### src/rtl/gpio_pkg.sv
`default_nettype none
// ============================================================================
//  Module      : gpio_pkg
//  Description : Shared constants and seven-segment decode for the GPIO
//                board bridge.
//  Revision    : 1.0 - initial release
// ============================================================================
package gpio_pkg;

    localparam int DEFAULT_NUM_SW          = 18;
    localparam int DEFAULT_DEBOUNCE_CYCLES = 50000;
    localparam int DEFAULT_REFRESH_CYCLES  = 50000;
    localparam int DEFAULT_HEX_DIGITS      = 8;

    typedef logic [6:0] seg_t;

    // All segments off (active-low).
    localparam seg_t SEG_BLANK = 7'h7F;

    // Hex nibble to active-low segments {g,f,e,d,c,b,a}.
    function automatic seg_t hex_to_seg(input logic [3:0] nib);
        seg_t seg;
        case (nib)
            4'h0:    seg = 7'h40;
            4'h1:    seg = 7'h79;
            4'h2:    seg = 7'h24;
            4'h3:    seg = 7'h30;
            4'h4:    seg = 7'h19;
            4'h5:    seg = 7'h12;
            4'h6:    seg = 7'h02;
            4'h7:    seg = 7'h78;
            4'h8:    seg = 7'h00;
            4'h9:    seg = 7'h10;
            4'hA:    seg = 7'h08;
            4'hB:    seg = 7'h03;
            4'hC:    seg = 7'h46;
            4'hD:    seg = 7'h21;
            4'hE:    seg = 7'h06;
            default: seg = 7'h0E;
        endcase
        return seg;
    endfunction

endpackage
`default_nettype wire

### src/rtl/gpio_debounce.sv
`default_nettype none
// ============================================================================
//  Module      : gpio_debounce
//  Description : Two-flop synchronizer followed by a shared-counter debouncer.
//                A new value is accepted only after it has been seen unchanged
//                on the synchronizer output for DEBOUNCE_CYCLES+1 cycles.
//  Revision    : 1.0 - initial release
// ============================================================================
module gpio_debounce
    import gpio_pkg::*;
#(
    parameter int WIDTH           = DEFAULT_NUM_SW,
    parameter int DEBOUNCE_CYCLES = DEFAULT_DEBOUNCE_CYCLES
) (
    input  logic             clk,
    input  logic             rst,
    input  logic [WIDTH-1:0] i_sw,
    output logic [WIDTH-1:0] o_stable,
    output logic             o_changed
);

    localparam int                 c_CNT_W    = $clog2(DEBOUNCE_CYCLES);
    localparam logic [c_CNT_W-1:0] c_CNT_LAST = c_CNT_W'(DEBOUNCE_CYCLES - 1);

    logic [WIDTH-1:0]   r_sync1;
    logic [WIDTH-1:0]   r_sync2;
    logic [WIDTH-1:0]   r_cand;
    logic [WIDTH-1:0]   r_stable;
    logic [c_CNT_W-1:0] r_cnt;
    logic               r_changed;

    // Bring the asynchronous switch pins into the clock domain.
    always_ff @(posedge clk or posedge rst) begin
        if (rst) begin
            r_sync1 <= '0;
            r_sync2 <= '0;
        end else begin
            r_sync1 <= i_sw;
            r_sync2 <= r_sync1;
        end
    end

    // Any difference restarts the count; once the count saturates the
    // candidate is (re)loaded each cycle, flagging only real changes.
    always_ff @(posedge clk or posedge rst) begin
        if (rst) begin
            r_cand    <= '0;
            r_cnt     <= '0;
            r_stable  <= '0;
            r_changed <= 1'b0;
        end else begin
            r_changed <= 1'b0;
            if (r_sync2 != r_cand) begin
                r_cand <= r_sync2;
                r_cnt  <= '0;
            end else if (r_cnt < c_CNT_LAST) begin
                r_cnt <= r_cnt + c_CNT_W'(1);
            end else begin
                r_stable  <= r_cand;
                r_changed <= (r_cand != r_stable);
            end
        end
    end

    assign o_stable  = r_stable;
    assign o_changed = r_changed;

endmodule
`default_nettype wire

### src/rtl/gpio_io_bridge.sv
`default_nettype none
// ============================================================================
//  Module      : gpio_io_bridge
//  Description : Board-side GPIO bridge. Feeds the CPU debounced switches and
//                scans the CPU output word onto an 8-digit multiplexed,
//                active-low seven-segment display.
//  Revision    : 1.0 - initial release
// ============================================================================
module gpio_io_bridge
    import gpio_pkg::*;
#(
    parameter int NUM_SW          = DEFAULT_NUM_SW,
    parameter int DEBOUNCE_CYCLES = DEFAULT_DEBOUNCE_CYCLES,
    parameter int REFRESH_CYCLES  = DEFAULT_REFRESH_CYCLES,
    parameter int HEX_DIGITS      = DEFAULT_HEX_DIGITS
) (
    input  logic                  clk,
    input  logic                  rst,
    input  logic [NUM_SW-1:0]     sw,
    input  logic [31:0]           gpio_out,
    output logic [31:0]           gpio_in,
    output logic                  gpio_in_changed,
    output logic [6:0]            seg_n,
    output logic [HEX_DIGITS-1:0] dig_sel_n
);

    localparam int                  c_IDX_W     = $clog2(HEX_DIGITS);
    localparam logic [c_IDX_W-1:0]  c_IDX_LAST  = c_IDX_W'(HEX_DIGITS - 1);
    localparam int                  c_RCNT_W    = (REFRESH_CYCLES > 1) ? $clog2(REFRESH_CYCLES) : 1;
    localparam logic [c_RCNT_W-1:0] c_RCNT_LAST = c_RCNT_W'(REFRESH_CYCLES - 1);

    logic [NUM_SW-1:0]       w_stable;
    logic [c_RCNT_W-1:0]     r_rcnt;
    logic [c_IDX_W-1:0]      r_idx;
    logic [4*HEX_DIGITS-1:0] r_disp;
    logic [6:0]              r_seg_n;
    logic [HEX_DIGITS-1:0]   r_dig_sel_n;

    gpio_debounce #(
        .WIDTH           (NUM_SW),
        .DEBOUNCE_CYCLES (DEBOUNCE_CYCLES)
    ) u_debounce (
        .clk       (clk),
        .rst       (rst),
        .i_sw      (sw),
        .o_stable  (w_stable),
        .o_changed (gpio_in_changed)
    );

    // Zero-extend the switch word; a full-width switch bank needs no padding.
    generate
        if (NUM_SW < 32) begin : g_pad
            assign gpio_in = {{(32 - NUM_SW){1'b0}}, w_stable};
        end else begin : g_full
            assign gpio_in = w_stable;
        end
    endgenerate

    // Advance the digit every REFRESH_CYCLES; latch a new word only at frame
    // wrap so a frame never mixes two values.
    always_ff @(posedge clk or posedge rst) begin
        if (rst) begin
            r_rcnt <= '0;
            r_idx  <= '0;
            r_disp <= '0;
        end else if (r_rcnt == c_RCNT_LAST) begin
            r_rcnt <= '0;
            r_idx  <= r_idx + c_IDX_W'(1);
            if (r_idx == c_IDX_LAST) begin
                r_disp <= gpio_out;
            end
        end else begin
            r_rcnt <= r_rcnt + c_RCNT_W'(1);
        end
    end

    // Register segments and digit enable together so they switch in lockstep.
    always_ff @(posedge clk or posedge rst) begin
        if (rst) begin
            r_seg_n     <= SEG_BLANK;
            r_dig_sel_n <= '1;
        end else begin
            r_seg_n     <= hex_to_seg(r_disp[{r_idx, 2'b00} +: 4]);
            r_dig_sel_n <= ~(HEX_DIGITS'(1) << r_idx);
        end
    end

    assign seg_n     = r_seg_n;
    assign dig_sel_n = r_dig_sel_n;

endmodule
`default_nettype wire
### config.mk
export PLATFORM = asap7
export DESIGN_NAME = gpio_io_bridge
export DESIGN_NICKNAME = d
export VERILOG_FILES = /design/src/rtl/gpio_pkg.sv /design/src/rtl/gpio_debounce.sv /design/src/rtl/gpio_io_bridge.sv
export SDC_FILE = /design/constraint.sdc
export NUM_CORES = 1
export LEC_CHECK = 0
export ABC_AREA = 1
export BUFFER_PORTS_ARGS = -buffer_cell BUFx2_ASAP7_75t_R
export CAP_MARGIN = 40
export CORE_MARGIN = 1
export CORE_UTILIZATION = 50
export CORNER = TC
export DETAILED_ROUTE_END_ITERATION = 10
export PLACE_DENSITY_LB_ADDON = 0.05
export SLEW_MARGIN = 10
export SYNTH_ARGS = -nofsm -noshare
export SYNTH_HDL_FRONTEND = slang
export SYNTH_SLANG_ARGS = --single-unit
### constraint.sdc
# times in ps, capacitances in fF
create_clock -name clk -period 725 [get_ports clk]
set_clock_uncertainty 10 [all_clocks]
set_input_delay 36.25 -clock clk [delete_from_list [all_inputs] [get_ports clk]]
set_output_delay 36.25 -clock clk [all_outputs]
set_load 2 [all_outputs]
# Word level (Yosys, flattened, before mapping)
# Memory sizes are Yosys's and may differ from the RTL's. A register that Yosys moved wholly into a read port is not among the register bits.
# Cells that the tools add are included.
[classes] muxes=5 multipliers=0 n_reduce_logical=3 n_eq_ne=4 div_mod_pow=0 magnitude_cmp=1 addsub=3 n_shift=2 n_bitwise=3
[ops] operator="$mux W16" count=3
[ops] operator="$ne A18 B18 Y1" count=2
[ops] operator="$add A16 B1 Y16 const B" count=2
[ops] operator="$shiftx A32 B6 Y4" count=1
[ops] operator="$eq A16 B16 Y1 const B" count=1
[ops] operator="$lt A16 B16 Y1 const B" count=1
[ops] operator="$not A8 Y8" count=1
[ops] operator="$shl A1 B3 Y8 const A" count=1
[ops] operator="$reduce_and A2 Y1" count=2
[ops] operator="$add A3 B1 Y3 const B" count=1
[ops] operator="$eq A3 B3 Y1 const B" count=1
[ops] operator="$mux W1" count=2
[ops] operator="$not A1 Y1" count=2
[ops] operator="$reduce_bool A2 Y1" count=1
[totals] latchBits=0 elab_cells=32 inputBits=52 regBits=148 rom_bits=112 mem_count=1 ram_bits=0 output_inout_bits=48
[memory_table] name="(name not given)" words=16 width=7 read_ports=1 rd_clocked_by_memory_dff=1 write_ports=0 line_no="gpio_pkg.sv:23" text="case (nib)"

# Logic depth before layout (Yosys ltp)
# Gate-level depths: netlist (run 1).
[logic_depth] depth_word=3 mapped_depth=12

# Hierarchy
# From an unflattened synthesis (run 1), not the netlist that was laid out.
[unflattened] hier_cells=875 area_unflattened_um2=130.608
[by_module_without_submodules] mod="gpio_debounce" instances=1 area_each_um2=70.859 cells_per_inst=421
[by_module_without_submodules] mod="gpio_io_bridge" instances=1 area_each_um2=59.749 cells_per_inst=454

# Worst setup path after synthesis (run 1)
# Ideal clock, no wire load.
[synth_path] path_type="register -> register" start="register u_debounce.r_cnt[10]" end="register u_debounce.r_stable[17] (netlist: u_debounce.o_stable[17])" setup_slack_ps=417.1 synth_period_minus_slack_ps=307.9 n_path_buf=1 t_required_ps=687.1 setup_ps=27.9 path_stages_with_launch=9 arrival_ps=269.9 path_cell_list="DFFASRHQNx1 INVx1 OR4x1 AOI21x1 NOR2x2 NAND2x2 BUFx6f NAND2x1 OAI21x1"
[synth_via] elab_chain_len=3
[synth_lines] item="start, declared" line_no="gpio_debounce.sv:29" text="logic [c_CNT_W-1:0] r_cnt;"
[synth_lines] item="start signal, assigned" line_no="gpio_debounce.sv:57" text="r_cnt <= r_cnt + c_CNT_W'(1);"
[synth_lines] item="$lt A16 B16 Y1" line_no="gpio_debounce.sv:56" text="end else if (r_cnt < c_CNT_LAST) begin"
[synth_lines] item="$not A1 Y1 (no line)"
[synth_lines] item="$reduce_and A2 Y1 (no line)"
[synth_lines] item="end signal, assigned" line_no="gpio_debounce.sv:59" text="r_stable <= r_cand;"
[synth_lines] item="end, declared" line_no="gpio_debounce.sv:28" text="logic [WIDTH-1:0] r_stable;"
# No other way between the ends.
# A chain may end at the register's enable or synchronous reset.

# Worst setup path after layout (run 1)
[layout_path] start="register u_debounce.r_cand[3]" end="register u_debounce.r_stable[2] (netlist: u_debounce.o_stable[2])"
[layout_via] elab_chain_len=3
[layout_lines] item="start, declared" line_no="gpio_debounce.sv:27" text="logic [WIDTH-1:0] r_cand;"
[layout_lines] item="start signal, assigned" line_no="gpio_debounce.sv:54" text="r_cand <= r_sync2;"
[layout_lines] item="$ne A18 B18 Y1" line_no="gpio_debounce.sv:53" text="if (r_sync2 != r_cand) begin"
[layout_lines] item="$not A1 Y1 (no line)"
[layout_lines] item="$reduce_and A2 Y1 (no line)"
# No other way between the ends.

==> results of run 1 <==
[power by group through the flow]
stage               combinational (mW)  sequential [mW]  clock, mW
finish                          0.0464            0.191      0.225
detailed placement              0.0337            0.195          0
CTS                             0.0458            0.191      0.229
global placement                0.0336            0.195          0
floorplan                       0.0279            0.196          0
global route                    0.0494            0.191      0.237
[flip-flops by register name (all words and copies together) (netlist names), 7 cells and up]
register	flops
dig_sel_n	8
r_disp	32
seg_n	7
u_debounce.o_stable	18
u_debounce.r_sync1	18
u_debounce.r_cnt	16
u_debounce.r_cand	18
r_rcnt	16
u_debounce.r_sync2	18
[cells by family (layout without fill, tap and decap cells)]
logic type	count (synthesis)	in the layout	share of synthesized area, %
xor gates and xnor gates	58	58	7.91
AOI/OAI and AO/OA	135	135	12.2
DFF	155	155	50.0
and+or+nand+nor	262	262	21.1
buffers and inverters	187	408	8.74
other	2	169	0.0744
[per-stage QoR]
step | setup slack [ps] | utilization, %
finish | 265 | 63.6
global route | 242 | 63.6
CTS | 271 | 63.4
detailed placement | 279 | 56.7
global placement | 276 | 56.7
floorplan | 65.2 | -
[layout make-up]
cell class	count	area (sq um)
Fill cell	1300	84.1
Sequential cell	155	58.8
Multi-Input combinational cell	455	48.4
Timing Repair Buffer	228	16.9
Tie cell	169	7.39
Inverter	148	6.66
Clock buffer	19	3.75
Tap cell	112	3.27
Clock inverter	13	1.75
[worst max-delay path, stage by stage, from the launching register on]
cell and delay, ps:
DFFASRHQNx1 79, XOR2x2 46, NOR3x1 17, NAND2x1 20, NOR3x1 59, NAND2x2 134, NAND2x1 28, OAI21x1 14
[synthesized netlist by cell type, drive strengths merged]
library cell	n	area (sq um)
AND2	13	1.14
AND3	12	1.05
AND4	1	0.102
AND5	2	0.233
AO21	50	4.37
AOI21	26	3.03
AOI22	4	0.583
BUF	39	3.66
DFFASRHQN	155	58.8
INV	148	6.62
NAND2	106	9.45
NAND3	9	1.44
NOR2	69	6.39
NOR3	8	1.28
OA21	6	0.612
OAI21	49	5.72
OR2	1	0.0875
OR3	37	3.24
OR4	3	0.306
OR5	1	0.117
TIEHI	1	0.0437
TIELO	1	0.0437
XNOR2	23	3.69
XOR2	35	5.61
[path summary, 6_finish.rpt]
check	start	end	slack, ps	cells after the start
setup / recovery	u_debounce.r_cand[3]	u_debounce.o_stable[2]	265	7
hold / removal	rst	u_debounce.r_sync2[9]	-17	3
setup reg to reg	u_debounce.r_cand[3]	u_debounce.o_stable[2]	265	7
hold reg to reg	u_debounce.r_sync1[1]	u_debounce.r_sync2[1]	32	1
max in group asynchronous	rst	seg_n[5]	524	4
min in group clk	gpio_out[3]	r_disp[3]	3	6
[metal layers]
metal	vias to the layer above	track usage (%)	wire length, um
M5	0	2.27	56
M1	3022	-	-
M4	74	2.50	135
M7	-	0	0
M6	0	0	0
M3	331	17.8	1030
M2	4156	18.4	739
==> impl_metrics.toml, run 1 <==
[power]
p_leak_nw = 109
pwr-share-clk_pct = 48.8
power.density_nw_per_um2 = 3150
p_seq_share_pct = 41.2
power_switching_mw = 0.135
comb_power_share_pct = 10.0
p_sw_share_pct = 29.3
power_mw = 0.462
internal-power_mw = 0.327
ir_drop_mv = 1.36

[routing]
route.detailed.drc = 0
vias = 7583
vias_per_cell = 5.84
ant_nets = 0
drt_iter0_markers = 154
routed_wl_um = 1960
wl_per_cell_um = 1.51
dr.pass1.iters = 3

[cells_and_area]
final_cell_area_sq_um = 147
mostFrequentLayoutCells = "223 x BUFx2, 155 x DFFASRHQNx1, 155 x TIEHIx1"
n_antenna_cell = 0
layoutNonFillerInstCount = 1299
drive_gt1_share_pct = 29.8
fin_nets = 1226
area_growth_pct = 25.0
final_common_cell = "BUFx2"

[floorplan]
die_w_um = 17.3
row_count = 56
ios = 100
start_util_pct = 50.9
die_area_sq_um = 300
chipHeight_um = 17.3
coreArea_sq_um = 231

[cts]
cts-root-buf = "BUFx4"
ctsResizeCount = 0
ctsHtreeMaxLevel = 4
cts_buffer_depth = 2
hold_buffers = 137
path_clk_slew_ps = 17
cts_tree = "built"
post-cts-setup-buffers = 0
cts_made_buffers = 17
cts.sinks = 155
clock_latency_ps = 86

[synthesis]
synthCells = 799
syn_area_sq_um = 118
syn_avg_cell_area_sq_um = 0.147
ys_types = 33
seq_area_frac_synth_pct = 50.0
ys_ff_latch = 155
yosys_warnings = 1

[setup_path]
cp_max_fo = 44
start_kind = "register"
crit_required_ps = 773
arrival_ps = 508
path_class = "register to register"
end_kind = "register"

[global_route]
grt_pass1_wl_um = 3310
grt.overflow.total = 0
grt_usage_pct = 8.37
grt_max_degree = 90
grt_pass1_vias = 7320

[worst_hold_path]
hp-class = "primary input to asynchronous set/reset pin"

[run]
maxCapViolCount = 0

[sta]
whs_ps = -16.8
fin_crit_ps = 460
setup_viol = 0
fmax_mhz = 2170
slew_headroom_pct = 19.5
fin_tns_setup_ps = 0
min_period_over_period_pct = 63.5
rsz0062_at_grt = "no"
tightestPinTransition_ps = 258
hold_viol_final = 5
final_max_slew_viol_count = 0

[placement]
hpwl_um = 1330
portBuffers = 85
placed_area_sq_um = 131
place_inst = 1127
place.gp.congestion = 0.534

[run_status]
status = "finished, violations left"
violations = "negative hold slack"
Power figures use the tool's default switching activity.
==> inputs of run 2 (changes only) <==
clock period = 430 ps   (was 725 ps; I/O delays follow)
==> run 2 against run 1 <==
The run now ends clean. Register-to-register slack worse by 190 ps. Combinational power up 87%. Power up 70%. Non-clock buffer count rose by 60. Clock power grew 67%. Clock-buffer cell count grew 2. Cell count up 4.6%. Largest power group unchanged.
==> impl_metrics.toml, run 2 (same netlist as run 1, synthesis figures left out) <==
[cts]
post-cts-setup-buffers = 0
cts_buffer_depth = 2
path_clk_slew_ps = 18
clock_latency_ps = 85
cts.sinks = 155
cts_tree = "built"
hold_buffers = 191
ctsHtreeMaxLevel = 4
cts_made_buffers = 17
cts-root-buf = "BUFx4"
ctsResizeCount = 0

[routing]
routed_wl_um = 2050
vias = 7847
wl_per_cell_um = 1.51
drt_iter0_markers = 111
vias_per_cell = 5.77
route.detailed.drc = 0
dr.pass1.iters = 4
ant_nets = 0

[setup_path]
cp_common_cell = "NAND2x1"
end_kind = "register"
cp_cell_sequence = "BUFx3 -> NOR2x1 -> OAI21x1 -> AOI21x1 -> NOR2x2 -> INVx2 -> NAND2x1 -> NAND2x1 -> NAND2x1 -> NAND2x2"
arrival_ps = 410
path_class = "register to register"
cpPeakStageDelay_ps = 102
cp_max_fo = 10
crit_required_ps = 484
critPathTopFamily = "simple AND/OR/NAND/NOR gates"
crit_buf_inv = 2
slowest_stage = "DFFASRHQNx1"
start_kind = "register"

[sta]
hold_viol_final = 0
rsz0062_at_grt = "no"
final_max_slew_viol_count = 0
setup_viol = 0
setup_ws_ps = 74.2
fin_tns_setup_ps = 0
fin_crit_ps = 356
slew_headroom_pct = 49.1
tightestPinTransition_ps = 163
whs_ps = 4.93
min_period_over_period_pct = 82.7
fmax_mhz = 2810

[cells_and_area]
regMostFlops = "r_disp"
n_antenna_cell = 0
final_common_cell = "BUFx2"
post-route-util_pct = 65.4
drive_gt1_share_pct = 33.2
largest_reg_flops = 32
area_growth_pct = 28.5
fin_nets = 1286
mostFrequentLayoutCells = "277 x BUFx2, 155 x DFFASRHQNx1, 155 x TIEHIx1"

[global_route]
grt_max_degree = 47
grt.overflow.total = 0
grt_pass1_vias = 7719
grt_usage_pct = 8.81
grt_pass1_wl_um = 3510

[floorplan]
die_w_um = 17.3
die_area_sq_um = 300
ios = 100
coreArea_sq_um = 231
chipHeight_um = 17.3
row_count = 56
start_util_pct = 50.9

[power]
p_leak_nw = 113
power_mw = 0.784
power.density_nw_per_um2 = 5190
ir_drop_mv = 2.45

[placement]
portBuffers = 85
pre_cts_slack_ps = 79.0
hpwl_um = 1370
place.gp.congestion = 0.549

[run]
maxCapViolCount = 0

[run_status]
status = "finished, final reports clean"

[worst_hold_path]
hp-class = "primary input to register"
run 2: cell count changes in the layout (fill, tap and decap cells not counted):
cell / delta
INVx6: -2
BUFx2: +54
CKINVDCx6p67: -1
BUFx3: +8
INVx4: +1
BUFx8: +2
BUFx10: -2
run 2: stage by stage:
stage                     cells  area [sq um]
after floorplan             966           125
after global placement     1136           132
after detailed placement   1136           132
after CTS                  1359           151
after global routing       1359           151
final                      1359           151
run 2: metal layers:
layer,GRT usage (%),up-vias,wire (um)
M1,-,3142,-
M2,18.9,4329,740
M3,19.3,311,1100
M4,2.82,65,146
M5,1.93,0,53
M6,0,0,0
M7,0,-,0
run 2: power breakdown:
part	internal [mW]	leakage (nW)	switching, mW	total, mW
logic	0.0460	79.1	0.0407	0.0868
clock network	0.202	7.08	0.175	0.376
registers	0.313	26.9	0.00787	0.321
total	0.561	113	0.223	0.784
run 2: final cells by class:
class                      instances  area, sq um
fill                            1238         80.0
sequential                       155         58.8
multi-input combinational        455         48.4
timing repair buffer             288         21.3
tie                              169         7.39
inverter                         148         6.66
clock buffer                      21         3.97
tap                              112         3.27
clock inverter                    11         1.25
run 2: path summary, 6_finish.rpt:
| check | from | to | slack (ps) | cells after the start |
|---|---|---|---|---|
| setup / recovery | r_idx[0] | seg_n[3] | 74 | 10 |
| hold / removal | gpio_out[5] | r_disp[5] | 5 | 7 |
| hold reg to reg | u_debounce.r_sync1[3] | u_debounce.r_sync2[3] | 31 | 1 |
| max in group asynchronous | rst | u_debounce.r_sync1[3] | 289 | 7 |
| setup reg to reg | r_idx[0] | seg_n[3] | 74 | 10 |
| min in group asynchronous | rst | dig_sel_n[0] | 12 | 6 |
run 2: tightest hold or removal path, stage by stage:
cell	delay, ps
BUFx2	15
BUFx2	17
BUFx2	17
INVx1	7
BUFx2	16
OR3x1	15
NAND2x1	8
==> inputs of run 3 (changes only) <==
clock period = 353 ps   (was 430 ps; I/O delays follow)
==> run 3 against run 2 <==
Non-clock buffer count up 29. Via count grew 1.3%. Hold slack worse by 1.5 ps. Register-to-register slack worse by 51 ps. Fmax rose by 8.0%. First-iteration DRC count grew 9.0%. Routed wire length increased by 3.0%. Cell count rose by 2.1%. Die area unchanged. Largest cell class unchanged. Largest power group unchanged.
==> impl_metrics.toml, run 3 (same netlist as run 1, synthesis figures left out) <==
[routing]
route.detailed.drc = 0
vias = 7950
wl_m3_um = 1110
ant_nets = 0
wl_m2_um = 779
vias_per_cell = 5.73
wl_m4_um = 151
wl_per_cell_um = 1.52
drt_iter0_markers = 121
dr.pass1.iters = 4
routed_wl_um = 2110

[cts]
clock_latency_ps = 87
cts_made_buffers = 17
ctsHtreeMaxLevel = 4
cts_buffer_depth = 2
cts-root-buf = "BUFx4"
path_clk_slew_ps = 17
post-cts-setup-buffers = 0
cts.sinks = 155
cts_tree = "built"

[setup_path]
cp_common_cell = "AOI21x1"
reg2reg_setup_slack_ps = 23
r2r_start = "r_idx[0]"
crit_required_ps = 408
cp_cell_sequence = "BUFx6f -> INVx5 -> NOR2x1 -> AOI22x1 -> AOI21x1 -> NOR2x2 -> INVx2 -> AOI21x1 -> NAND2x1 -> NAND2x2"
start_kind = "register"
slowest_stage = "DFFASRHQNx1"
path_class = "register to register"
cp_max_fo = 18
cpPeakStageDelay_ps = 61
worstReg2RegEnd = "seg_n[3]"
reg2reg_depth = 10
arrival_ps = 385
end_kind = "register"

[sta]
hold_viol_final = 0
slew_headroom_pct = 33.3
min_period_over_period_pct = 93.4
fin_tns_setup_ps = 0
rsz0062_at_grt = "no"
tightestPinTransition_ps = 213
fin_crit_ps = 330
fmax_mhz = 3030
final_max_slew_viol_count = 0
setup_ws_ps = 23.4
setup_viol = 0

[cells_and_area]
n_fill_cell = 1216
layoutNonFillerInstCount = 1388
register_area_sq_um = 58.8
drive_gt1_share_pct = 34.7
area_growth_pct = 31.1
regMostFlops = "r_disp"
multi_input_comb_area_sq_um = 48.4
fin_nets = 1315
n_antenna_cell = 0
largest_reg_flops = 32
final_common_cell = "BUFx2"
mostFrequentLayoutCells = "301 x BUFx2, 155 x DFFASRHQNx1, 155 x TIEHIx1"

[placement]
place.gp.congestion = 0.540
portBuffers = 85
pre_cts_slack_ps = 28.8
hpwl_um = 1380
place_inst = 1140

[floorplan]
die_w_um = 17.3
start_util_pct = 50.9
die_area_sq_um = 300
coreArea_sq_um = 231
chipHeight_um = 17.3
ios = 100
row_count = 56

[global_route]
grt.overflow.total = 0
grt_max_degree = 46
grt_usage_pct = 8.95
grt_pass1_vias = 7775
grt_pass1_wl_um = 3560

[run]
maxCapViolCount = 0

[power]
power.density_nw_per_um2 = 6360
ir_drop_mv = 3.00
p_leak_nw = 118

[worst_hold_path]
hp-class = "primary input to register"
whs_endpoint = "r_disp[25]"
whs_path_depth = 7
hp-start = "gpio_out[25]"

[run_status]
status = "finished, final reports clean"
run 3: changes by cell type in the layout (fill, tap and decap cells not counted), moves of 2 or more:
cell,change
BUFx6f,+2
BUFx10,+2
CKINVDCx5p33,+2
BUFx2,+24
INVx4,-3
run 3: stage by stage:
stage	utilization, %	total power [mW]	cell area (sq um)	hold slack, ps
final	66.7	0.980	154	3.47
after global routing	66.7	1.01	154	2.38
after CTS	66.7	0.984	154	0.0137
after detailed placement	57.3	0.470	132	13.1
after global placement	57.3	0.470	132	13.0
after floorplan	-	0.457	125	-2.73
run 3: power by group:
group	total, mW	internal (mW)	switching, mW
Sequential	0.391	0.381	0.00961
Clock	0.483	0.258	0.224
Combinational	0.107	0.0566	0.0500
run 3: final cells by class:
class	instances	area share (%)
tie	169	4.80
timing repair buffer	317	15.4
tap	112	2.12
sequential	155	38.1
clock buffer	21	2.66
multi-input combinational	455	31.4
inverter	148	4.32
clock inverter	11	1.18
run 3: repair_timing:
action | in CTS | in global routing
endpoints found under the hold margin | 109 | 1
setup endpoints to repair | 0 | 0
resized for setup | 0 | 0
hold buffers | 215 | 1
run 3: worst max-delay path by stage:
| stage | from | end | cells after the start |
|---|---|---|---|
| 2_1_floorplan | rst | dig_sel_n[0] | 1 |
| 3_3_place_gp | r_idx[0] | seg_n[0] | 10 |
| 3_5_place_dp | r_idx[0] | seg_n[3] | 10 |
| 4_1_cts | r_idx[0] | seg_n[3] | 10 |
| 5_1_grt | r_idx[0] | seg_n[3] | 10 |
| 6_report | r_idx[0] | seg_n[3] | 10 |
run 3: worst max-delay path: cells and delay by family (launching register included):
| kind | cells | cell delay (ps) |
|---|---|---|
| AO/OA/AOI/OAI | 3 | 64 |
| buffers and inverters | 3 | 81 |
| flip-flops | 1 | 61 |
| AND/OR/NAND/NOR | 4 | 87 |
run 3: per-layer routing:
layer | vias to the layer above | global-route usage (%) | share of wire, %
M5 | 0 | 2.50 | 3.3
M1 | 3200 | - | -
M3 | 318 | 19.3 | 53
M4 | 76 | 2.54 | 7.2
M2 | 4356 | 19.3 | 37
M6 | 0 | 0 | 0
M7 | - | 0 | 0
